File: src/rtl/cyclic_coder_sequencer.sv
// rtl/cyclic_coder_sequencer.sv - message-to-codeword sequencer driving an external serial cyclic coder
module cyclic_coder_sequencer #(
    parameter int K = 7,
    parameter int N = 15
) (
    input  logic         clock,
    input  logic         reset,
    input  logic         msg_valid,
    input  logic [K-1:0] msg_data,
    output logic         msg_ready,
    output logic         coder_reset,
    output logic         coder_enable,
    output logic         coder_in,
    input  logic         coder_out,
    output logic         cw_valid,
    output logic [N-1:0] cw_data,
    input  logic         cw_ready,
    output logic         busy
);

    localparam int CW = (N > 1) ? $clog2(N) : 1;
    localparam logic [CW-1:0] LAST_SHIFT = CW'(N - 1);

    typedef enum logic [1:0] {
        IDLE  = 2'd0,
        CLEAR = 2'd1,
        SHIFT = 2'd2,
        DONE  = 2'd3
    } state_t;

    state_t          state_q;
    logic [CW-1:0]   cnt_q;
    logic [K-1:0]    msg_q;
    logic [N-1:0]    cw_q;
    logic            msg_ready_q;
    logic            coder_reset_q;
    logic            coder_enable_q;
    logic            coder_in_q;
    logic            cw_valid_q;
    logic            busy_q;

    // Sequencer FSM; every output register is loaded with its value for the state being entered.
    always_ff @(posedge clock) begin
        if (!reset) begin
            state_q        <= IDLE;
            cnt_q          <= '0;
            msg_q          <= '0;
            cw_q           <= '0;
            msg_ready_q    <= 1'b1;
            coder_reset_q  <= 1'b1;
            coder_enable_q <= 1'b0;
            coder_in_q     <= 1'b0;
            cw_valid_q     <= 1'b0;
            busy_q         <= 1'b0;
        end else begin
            case (state_q)
                IDLE: begin
                    coder_reset_q <= 1'b0;
                    if (msg_valid) begin
                        msg_q         <= msg_data;
                        state_q       <= CLEAR;
                        msg_ready_q   <= 1'b0;
                        busy_q        <= 1'b1;
                        coder_reset_q <= 1'b1;
                    end
                end
                CLEAR: begin
                    // Present message bit 0 for shift cycle 0; later bits follow as the register drains.
                    state_q        <= SHIFT;
                    cnt_q          <= '0;
                    coder_reset_q  <= 1'b0;
                    coder_enable_q <= 1'b1;
                    coder_in_q     <= msg_q[0];
                    msg_q          <= msg_q >> 1;
                end
                SHIFT: begin
                    cw_q[cnt_q] <= coder_out;
                    if (cnt_q == LAST_SHIFT) begin
                        state_q        <= DONE;
                        coder_enable_q <= 1'b0;
                        coder_in_q     <= 1'b0;
                        cw_valid_q     <= 1'b1;
                    end else begin
                        // Zeros shifted into the top give the flush bits after cycle K-1.
                        cnt_q      <= cnt_q + 1'b1;
                        coder_in_q <= msg_q[0];
                        msg_q      <= msg_q >> 1;
                    end
                end
                DONE: begin
                    if (cw_ready) begin
                        state_q     <= IDLE;
                        cw_valid_q  <= 1'b0;
                        msg_ready_q <= 1'b1;
                        busy_q      <= 1'b0;
                    end
                end
                default: begin
                    state_q <= IDLE;
                end
            endcase
        end
    end

    // Reset low overrides the registered outputs immediately so the coder is held clear.
    always_comb begin
        msg_ready    = msg_ready_q & reset;
        busy         = busy_q & reset;
        coder_enable = coder_enable_q & reset;
        coder_in     = coder_in_q & reset;
        coder_reset  = coder_reset_q | ~reset;
        cw_valid     = cw_valid_q & reset;
        cw_data      = cw_q;
    end

endmodule

File: config.mk
export PLATFORM = asap7
export DESIGN_NAME = cyclic_coder_sequencer
export DESIGN_NICKNAME = d
export VERILOG_FILES = /design/src/rtl/cyclic_coder_sequencer.sv
export SDC_FILE = /design/constraint.sdc
export NUM_CORES = 1
export LEC_CHECK = 0
export BUFFER_PORTS_ARGS = -buffer_cell BUFx2_ASAP7_75t_R
export CORE_ASPECT_RATIO = 0.6
export CORE_MARGIN = 1.5
export CORE_UTILIZATION = 50
export CORNER = WC
export DETAILED_ROUTE_END_ITERATION = 10
export PLACE_DENSITY = 0.73
export SYNTH_ARGS = -nofsm -noshare
export SYNTH_HDL_FRONTEND = slang
export SYNTH_SLANG_ARGS = --single-unit
export TNS_END_PERCENT = 20
File: constraint.sdc
# times in ps, capacitances in fF
create_clock -name clock -period 500 [get_ports clock]
set_input_delay 100 -clock clock [delete_from_list [all_inputs] [get_ports clock]]
set_output_delay 100 -clock clock [all_outputs]
set_load 10 [all_outputs]
# Word-level counts from Yosys, hierarchy flattened
# Cells that the tools add are included.
[totals]
reg_bits = 34
inputBits = 12
[op_classes]
order_cmp = 2
n_eq_ne = 8
bitwise = 7
reduce_logical = 13
mux = 26
n_addsub = 1
[ops]
columns = ["op", "n"]
rows = [
  ["case mux 7 bit (3 select lines)", 1],
  ["bitwise mux 15 bit", 1],
  ["two-way mux 7 bit", 2],
  ["case mux 1 bit (2 select lines)", 6],
  ["AND reduction 3 bit", 4],
  ["two-way mux 1 bit", 9],
  ["!= test 2 bit (second input constant)", 4],
  ["case mux 2 bit (4 select lines)", 1],
  ["case mux 4 bit (2 select lines)", 1],
  ["nonzero test 2 bit", 4],
  ["two-way mux 2 bit", 3],
  ["bitwise AND 1 bit", 5],
  ["less-than comparator 4 x 5 -> 1 bit (second input constant)", 1],
  ["adder 4 x 1 -> 4 bit (second input constant)", 1],
  ["demux 1 bit (select 4 bit)", 1],
  ["== test 2 bit (second input constant)", 2],
  ["== test 4 bit (second input constant)", 1],
  ["greater-or-equal comparator 4 x 1 -> 1 bit (second input constant)", 1],
  ["two-way mux 4 bit", 1],
  ["AND reduction 2 bit", 2],
  ["nonzero test 3 bit", 1],
  ["== test 2 x 1 -> 1 bit (second input constant)", 1],
  ["logical NOT 2 bit", 1],
  ["logical AND 1 bit", 1],
  ["2 further kinds", 2],
]

# Logic depth before layout (Yosys ltp)
# Gate-level depths: netlist of run 1.
[depth]
depth_word = 5
ltp_mapped = 7
depth_no_buf = 4

# Worst setup path before layout of run 1
# Ideal clock, no wire load.
[synth_path]
path_type = "reg2reg"
startpoint = "reg cnt_q[3]"
endpoint = "reg msg_q[0]"
path_stages_with_launch = 7
arrival_time_ps = 381.3
t_required_ps = 473.1
setup_slack_ps = 91.8
setup_time_ps = 26.9
period_less_slack_ps = 408.2
path_cell_list = "DFFHQNx1 > OR2x2 > OR5x1 > BUFx6f > NAND2x1 > OA211x2 > BUFx6f"
[synth_between]
elab_chain_len = 3
[synth_lines]
columns = ["item", "line", "source"]
rows = [
  ["from (decl)", "32", "logic [CW-1:0] cnt_q;"],
  ["from (signal assigned)", "85", "cnt_q <= cnt_q + 1'b1;"],
  ["== test 4 bit", "78", "if (cnt_q == LAST_SHIFT) begin"],
  ["!= test 2 bit (no source line)", "n/a", ""],
  ["AND reduction 3 bit (no source line)", "n/a", ""],
  ["to (signal assigned)", "60", "msg_q <= msg_data;"],
  ["to (signal assigned)", "74", "msg_q <= msg_q >> 1;"],
  ["to (signal assigned)", "87", "msg_q <= msg_q >> 1;"],
  ["to (decl)", "33", "logic [K-1:0] msg_q;"],
]
# No other way between the ends.
# A chain may end at the register's enable or synchronous reset.

# Final worst setup path of run 1
[layout_path]
startpoint = "reg cnt_q[3]"
endpoint = "reg msg_q[6]"
# The elaborated chain is that of the path after synthesis.

==> results of run 1 <==
[registers in the layout, summed over array words and instances (netlist names)]
register,flops
busy_q,1
cnt_q,4
coder_enable_q,1
coder_in_q,1
coder_reset_q,1
cw_data,15
cw_valid_q,1
msg_q,7
msg_ready_q,1
state_q,2
[kinds of logic after synthesis]
group	count (synthesis)	synth area share [%]
AOI/OAI and AO/OA	57	21.5
and+or+nand+nor	75	25.6
buffers and inverters	61	15.4
xor gates and xnor gates	1	0.598
DFF	34	36.9
[metrics by stage]
step | cell area [um^2] | worst slack, ps | total power, W | hold WS, ps
2_1_floorplan | 26.8 | 91.8 | 0.000109 | 90.1
3_3_place_gp | 27.9 | 89.6 | 0.000108 | 94.8
3_5_place_dp | 27.9 | 86.4 | 0.000109 | 95.6
4_1_cts | 28.6 | 79.5 | 0.000140 | 40.5
5_1_grt | 28.6 | 64.6 | 0.000144 | 36.4
6_report | 28.6 | 80.0 | 0.000140 | 42.9
[synth_stat cells, drive strengths merged]
cell,number
XOR2,1
NAND3,1
INV,31
AO21,27
OR3,4
AO22,1
OA211,16
BUF,30
AOI21,2
AO32,2
DFFHQN,34
AND3,11
NOR2,7
OR2,4
AND2,14
OA21,8
OR5,2
OAI21,1
NAND2,19
OR4,7
AND4,6
[area by class of cell]
class	count	area, um^2
Clock inverter	2	0.146
Timing Repair Buffer	37	2.70
Fill cell	286	22.2
Clock buffer	6	0.481
Inverter	31	1.37
Tap cell	40	1.17
Sequential cell	34	9.91
Multi-Input combinational cell	133	12.8
[cells in the final DEF (no fill, tap or decap), drive strengths merged]
master | Yosys | routed
OR5 | 2 | 2
OR3 | 4 | 4
INV | 31 | 33
AO21 | 27 | 27
NAND3 | 1 | 1
XOR2 | 1 | 1
NOR2 | 7 | 7
BUF | 30 | 43
AO22 | 1 | 1
OA211 | 16 | 16
OR2 | 4 | 4
OR4 | 7 | 7
DFFHQN | 34 | 34
AND3 | 11 | 11
AND2 | 14 | 14
OA21 | 8 | 8
AOI21 | 2 | 2
AO32 | 2 | 2
AND4 | 6 | 6
OAI21 | 1 | 1
NAND2 | 19 | 19
[routing by layer]
layer | part of all wire, % | track usage [%] | wire (um) | vias up
M7 | 0 | 0 | 0 | -
M5 | 4.2 | 2.06 | 21 | 0
M2 | 46 | 15.7 | 233 | 960
M6 | 0 | 0 | 0 | 0
M3 | 38 | 8.75 | 191 | 107
M4 | 11 | 2.92 | 57 | 24
M1 | - | - | - | 776
[worst paths after layout]
check        startpoint           to  slack (ps)  cells past startpoint
max reg2reg    cnt_q[3]     msg_q[6]          80                      5
min               reset  msg_ready_q          43                      2
min reg2reg  cw_valid_q   cw_valid_q          97                      3
max            cnt_q[3]     msg_q[6]          80                      5
[power breakdown]
part | internal, W | leakage, nW | switching [W]
registers | 0.0000694 | 90.5 | 0.00000260
logic | 0.0000149 | 263 | 0.0000188
clock network | 0.0000122 | 8.72 | 0.0000219
total | 0.0000964 | 362 | 0.0000433
[worst max-delay path: stages, from the launching register on]
cell and delay, ps:
DFFHQNx1 114, OR2x2 53, OR5x1 108, BUFx2 62, AO21x1 41, AOI21x1 17
==> results.md, run 1 <==
* Status: finished clean
* Setup tns final at 0 ps
* Remaining DRCs at 0
* Mapped cell area at 26.8 um^2
* Register area share after synthesis at 36.9%
* Post-CTS sizing at 0
* Distinct cells, synth at 27
* H-tree depth at 2
* Max-slew violation count at 0
* Arr. time, crit path at 475 ps
* Number of synthesized register bits at 34
* VDD IR max at 1.64 mV
* Area growth syn-to-layout at 6.46%
* Core ar. at 50.7 um^2
* Finished Layout Cells at 283
* Placed cell count at 275
* Period minus WS final at 420 ps
* Tcrit/Tclk final at 84.0%
* Fmax at 2380 MHz
* Placer Congestion at 0.521
* Total number of vias at 1,867
* RSZ-0062 raised after global routing: no
* Die Wd at 12.5 um
* CTS buffer count at 5
* Syn_area_per_cell at 0.118 um^2
* Row count at 20
* CP max FO at 8
* Synth Warn # at 1
* Top cells by area, synth: DFFHQNx1 (37%), AO21x1 (8.8%), OA211x2 (7.0%), NAND2x1 (6.2%), BUFx2 (5.2%)
* Biggest area consumer among synthesized cells: DFFHQNx1
* WL per Instance at 1.78 um
* Hpwl dp at 377 um
* Crit Path Category: reg -> reg
* Post-Syn Nets at 240
* Vias in the first global route at 1,724
* Bufs on Longest Clock Path at 2
* Clock root buffer: BUFx2
* First-pass GRT wire length at 821 um
* Slew margin rel. at 56.0%
* # nets final at 254
* Post-Route WL at 504 um
* I/O pins at 33
* Overall die area at 108 um^2
* Leak at 362 nW
* Fin. Hold Viols at 0
* Max-cap violations at 0
* Mapped Cells at 228
* Hold/Removal Path Class: in -> reg
* Die Y at 8.68 um
* GRT Resource Usage Total at 5.90%
* Antenna viol nets, final at 0
* Final Setup Violations at 0
* ANT cells at 0
* CTS tree: done
* Hold-fix buffers at CTS at 0
* Power Density at 4900 nW/um^2
* Worst-path clk slew at 53 ps
* Crit start category: flop
* Initial core utilization at 52.9%
* Share of post-route cells with drive strength above 1 at 36.6%
* Initial drt markers at 60
* Worst skew pair latency at 78 ps
* # port buffers at 32
* GRT overflow at 0
* Avg Vias per Cell at 6.60
* Final core utilization at 56.3%
* Drt pass-1 iters at 3
* Setup Buffers After CTS at 0
* Worst path required time at 555 ps
* CP Capture Type: flop
* Slew @ Worst Pin at 141 ps
* Clk sinks at 34
* Largest net degree at the start of global routing at 30
* Top-area cell type share of the netlist area at 36.9%
* Worst Skew at 7.68 ps
Power figures use the tool's default switching activity.
==> run 2: changes to the inputs <==
==> constraint.sdc (replaced) <==
# times in ps, capacitances in fF
create_clock -name clock -period 410 [get_ports clock]
set_input_delay 82 -clock clock [delete_from_list [all_inputs] [get_ports clock]]
set_output_delay 82 -clock clock [all_outputs]
set_load 10 [all_outputs]
==> results.md, run 2 (synthesized netlist as in run 1, its figures left out) <==
* Crit-path cells: OR2x2 -> OR5x1 -> BUFx6f -> AO21x1 -> OA211x2
* Overall die area at 108 um^2
* Fill cells at 293
* Total number of vias at 1,932
* Commonest non-fill, non-tap cell in the layout: BUFx2
* Buf+Inv Stages, Crit Path at 1
* # nets final at 261
* Setup Buffers After CTS at 0
* Hpwl dp at 374 um
* CP Depth at 5
* Area of the multi-input gates at 12.8 um^2
* Core ar. at 50.7 um^2
* Crit Path Category: reg -> reg
* Initial drt markers at 24
* Setup tns final at 0 ps
* # port buffers at 32
* Remaining DRCs at 0
* Drt pass-1 iters at 3
* Arr. time, crit path at 461 ps
* Tcrit/Tclk final at 94.0%
* Post-Route WL at 495 um
* First-pass GRT wire length at 804 um
* FF/Latch Area at 9.91 um^2
* Crit start category: flop
* RSZ-0062 raised after global routing: no
* Max-slew violation count at 0
* FF-to-FF Start: cnt_q[3]
* Max reg flops at 15
* DRT M2 WL at 234 um
* Placer Congestion at 0.522
* Crit-path max cell delay at 114 ps
* Max-cap violations at 0
* Slew margin rel. at 61.2%
* H-tree depth at 2
* Clock root buffer: BUFx2
* Bufs on Longest Clock Path at 2
* Avg Vias per Cell at 6.66
* Worst-path clk slew at 51 ps
* Die Wd at 12.5 um
* Power Density at 6670 nW/um^2
* Post-CTS sizing at 0
* Worst r2r path cells at 5
* Setup crit end: msg_q[3]
* Worst path required time at 486 ps
* WL M3 at 187 um
* Status: finished clean
* Leak at 387 nW
* ANT cells at 0
* Worst Skew at 7.13 ps
* Critical path launch point: cnt_q[3]
* Die Y at 8.68 um
* Period minus WS final at 385 ps
* Slew @ Worst Pin at 124 ps
* M4 wire length at 54 um
* Largest net degree at the start of global routing at 27
* CP Capture Type: flop
* Hold/Removal Path Class: in -> reg
* VDD IR max at 2.07 mV
* Hold Crit Depth at 2
* Vias in the first global route at 1,695
* Most frequent cells in the layout: BUFx2 (48), DFFHQNx1 (34), INVx1 (30)
* Worst R2R End: msg_q[3]
* Fin. Hold Viols at 0
* WL per Instance at 1.71 um
* Finished Layout Cells at 290
* I/O pins at 33
* CTS tree: done
* GRT Resource Usage Total at 5.76%
* Max layer used: M5
* CTS buffer count at 5
* Share of post-route cells with drive strength above 1 at 38.4%
* Row count at 20
* CP max FO at 7
* Worst skew pair latency at 77 ps
* R2R Setup Slk at 25 ps
* Top cell family by delay on the critical path: simple AND/OR/NAND/NOR gates
* Clk sinks at 34
* Hold-fix buffers at CTS at 0
* Fmax at 2600 MHz
* Antenna viol nets, final at 0
* Placed cell count at 282
* GRT overflow at 0
* Area growth syn-to-layout at 10.5%
* Initial core utilization at 52.9%
* Final Setup Violations at 0
* CP max stage cell: OR5x1
-- run 2: changes by cell type in the layout (fill, tap and decap cells not counted) --
cell,before,now
BUFx6f,0,1
INVx3,2,0
BUFx10,0,1
BUFx24,0,1
BUFx2,42,48
-- run 2: routing by layer --
layer	GRT usage, %	up-vias
M7	0	-
M6	0	0
M5	1.75	0
M4	2.95	23
M3	8.27	109
M2	15.8	1010
M1	-	790
-- run 2: power breakdown --
group | switching (W) | total, W | internal [W]
registers | 0.00000232 | 0.0000870 | 0.0000846
clock network | 0.0000269 | 0.0000672 | 0.0000403
logic | 0.0000243 | 0.0000436 | 0.0000191
-- run 2: worst reg2reg max path, delay by kind of cell, from the launching register on --
family          cells  stage delay (ps)
flops               1               88
compound gates      2               87
simple gates        2              159
buf+inv             1               50
-- run 2: metrics by stage --
| stage | power [W] | worst slack [ps] | area (um^2) | hold slack (ps) | utilization, % |
|---|---|---|---|---|---|
| 4_1_cts | 0.000198 | 24.4 | 29.7 | 32.0 | 58.4 |
| 2_1_floorplan | 0.000133 | 1.80 | 26.8 | 90.1 | - |
| 3_3_place_gp | 0.000134 | 40.5 | 28.5 | 95.2 | 56.2 |
| 3_5_place_dp | 0.000134 | 31.2 | 28.5 | 93.7 | 56.2 |
| 5_1_grt | 0.000204 | 11.7 | 29.7 | 30.8 | 58.4 |
| 6_report | 0.000198 | 24.7 | 29.7 | 34.3 | 58.4 |
-- run 2: final cells by class --
type                       count  share of cell area [%]
multi-input combinational    133                    43.2
sequential                    34                    33.4
inverter                      31                    4.62
timing repair buffer          44                    11.1
clock buffer                   8                    3.79
tap                           40                    3.93
-- run 2: worst min path at each step --
stage / from / to / slack, ps
2_1_floorplan: cw_valid_q / cw_valid_q / 90
3_3_place_gp: cw_valid_q / cw_valid_q / 95
3_5_place_dp: cw_valid_q / cw_valid_q / 94
4_1_cts: reset / msg_ready_q / 32
5_1_grt: reset / msg_ready_q / 31
6_report: reset / msg_ready_q / 34
==> run 3: changes to the inputs <==
--- a/config.mk
+++ b/config.mk
@@ -6,8 +6,8 @@
 export NUM_CORES = 1
 export LEC_CHECK = 0
 export BUFFER_PORTS_ARGS = -buffer_cell BUFx2_ASAP7_75t_R
-export CORE_ASPECT_RATIO = 0.6
-export CORE_MARGIN = 1.5
+export CORE_ASPECT_RATIO = 0.75
+export CORE_MARGIN = 0.5
 export CORE_UTILIZATION = 50
 export CORNER = WC
 export DETAILED_ROUTE_END_ITERATION = 10
==> constraint.sdc (replaced) <==
# times in ps, capacitances in fF
create_clock -name clock -period 427 [get_ports clock]
set_input_delay 85.4 -clock clock [delete_from_list [all_inputs] [get_ports clock]]
set_output_delay 85.4 -clock clock [all_outputs]
set_load 10 [all_outputs]
==> results.md, run 3 (synthesized netlist as in run 1, its figures left out) <==
* Psw at 0.0000492 W
* Most frequent cells in the layout: BUFx2 (47), DFFHQNx1 (34), INVx1 (30)
* Overall die area at 69.5 um^2
* Bufs on Longest Clock Path at 2
* Initial core utilization at 51.6%
* Worst Skew at 10.0 ps
* Crit start category: flop
* Max-slew violation count at 0
* Worst R2R End: cw_data[14]
* Final Setup Violations at 0
* Die Y at 7.35 um
* Hold/Removal Path Class: in -> reg
* I/O pins at 33
* WL M3 at 188 um
* Total number of vias at 1,890
* Initial drt markers at 42
* Core ar. at 52.0 um^2
* Max-cap violations at 0
* Placer Congestion at 0.590
* Remaining DRCs at 0
* Worst path required time at 480 ps
* Flop pwr share at 48.8%
* R2R Setup Slk at 45 ps
* Int Pwr at 0.000122 W
* Setup tns final at 0 ps
* CTS tree: done
* CTS buffer count at 5
* Slew @ Worst Pin at 114 ps
* CP Capture Type: flop
* Post-route setup slack at 45.1 ps
* Crit-path cells: OR2x2 -> OR5x1 -> BUFx3 -> NAND2x1 -> OA211x2
* M4 wire length at 35 um
* GRT Resource Usage Total at 8.75%
* Worst skew pair latency at 78 ps
* Worst-path clk slew at 54 ps
* VDD IR max at 1.87 mV
* Hold-fix buffers at CTS at 0
* Status: finished clean
* Fill cells at 296
* FF-to-FF Start: cnt_q[3]
* ANT cells at 0
* Fmax at 2620 MHz
* RSZ-0062 raised after global routing: no
* DP Worst Slack at 60.2 ps
* WHS Endpoint: state_q[0]
* Drt pass-1 iters at 2
* Commonest non-fill, non-tap cell in the layout: BUFx2
* Area growth syn-to-layout at 9.45%
* Share of post-route cells with drive strength above 1 at 38.2%
* Row count at 23
* Setup Buffers After CTS at 0
* Post-Route WL at 450 um
* Net Sw Frac at 28.7%
* Arr. time, crit path at 435 ps
* Clk sinks at 34
* Clock group share of total power at 27.0%
* Tcrit/Tclk final at 89.4%
* # nets final at 260
* Top cell family by delay on the critical path: simple AND/OR/NAND/NOR gates
* Period minus WS final at 382 ps
* # port buffers at 32
* Largest net degree at the start of global routing at 35
* Hpwl dp at 329 um
* Leak at 375 nW
* Crit-path max cell delay at 107 ps
* Fin. Hold Viols at 0
* H-tree depth at 2
* Hold path start: cw_ready
* Post-CTS sizing at 0
* Slew margin rel. at 64.5%
* Hold Crit Depth at 3
* Antenna viol nets, final at 0
* Combinational power share at 24.2%
* WL per Instance at 1.53 um
* GRT overflow at 0
* DRT M2 WL at 205 um
* Buf+Inv Stages, Crit Path at 1
* Max reg flops at 15
* Avg Vias per Cell at 6.41
* Clock root buffer: BUFx2
* First-pass GRT wire length at 746 um
* Crit Path Category: reg -> reg
* CP max FO at 8
* Hold_ws at 51.4 ps
* Vias in the first global route at 1,715
* Worst r2r path cells at 5
* Power Density at 5830 nW/um^2
* CP max stage cell: OR5x1
* Die Wd at 9.46 um
run 3: how the worst max path moves through the flow:
| stage | slack (ps) | end | depth (start not counted) | startpoint |
|---|---|---|---|---|
| 6_report | 45 | cw_data[14] | 5 | cnt_q[3] |
| 5_1_grt | 36 | cw_data[14] | 5 | cnt_q[3] |
| 4_1_cts | 48 | cw_data[14] | 5 | cnt_q[3] |
| 3_5_place_dp | 60 | cw_data[14] | 5 | cnt_q[3] |
| 3_3_place_gp | 65 | msg_q[0] | 5 | state_q[1] |
| 2_1_floorplan | 19 | msg_q[0] | 6 | cnt_q[3] |
run 3: worst min-delay path: cells and delay by family:
family	cells	cell delay (ps)
buffers and inverters	1	19
and+or+nand+nor	2	47
run 3: per-layer routing:
layer | GRT usage, % | part of all wire [%] | vias to the layer above
M4 | 3.41 | 7.8 | 29
M3 | 15.0 | 42 | 102
M7 | 0 | 0 | -
M1 | - | - | 788
M5 | 3.75 | 4.4 | 0
M2 | 20.9 | 46 | 971
M6 | 0 | 0 | 0
run 3: power groups by stage:
| stage | combinational (W) | clock [W] | sequential (W) |
|---|---|---|---|
| 2_1_floorplan | 0.0000414 | 0 | 0.0000866 |
| 3_3_place_gp | 0.0000412 | 0 | 0.0000867 |
| 3_5_place_dp | 0.0000413 | 0 | 0.0000868 |
| 4_1_cts | 0.0000414 | 0.0000467 | 0.0000835 |
| 5_1_grt | 0.0000435 | 0.0000488 | 0.0000838 |
| 6_report | 0.0000414 | 0.0000463 | 0.0000835 |
run 3: area by class of cell:
class                           instances  area, um^2  share of cell area [%]
Inverter                               31        1.37                    4.67
Timing Repair Buffer                   43        3.19                    10.9
Multi-Input combinational cell        133        12.8                    43.6
Tap cell                               46        1.34                    4.57
Clock buffer                            8       0.758                    2.58
Sequential cell                        34        9.91                    33.7
run 3: metrics by stage:
stage / utilization, % / std cells / power (W) / area [um^2]
5_1_grt: 56.5 / 295 / 0.000176 / 29.4
2_1_floorplan: - / 228 / 0.000128 / 26.8
3_3_place_gp: 55.1 / 287 / 0.000128 / 28.6
3_5_place_dp: 55.1 / 287 / 0.000128 / 28.6
6_report: 56.5 / 295 / 0.000171 / 29.4
4_1_cts: 56.5 / 295 / 0.000172 / 29.4
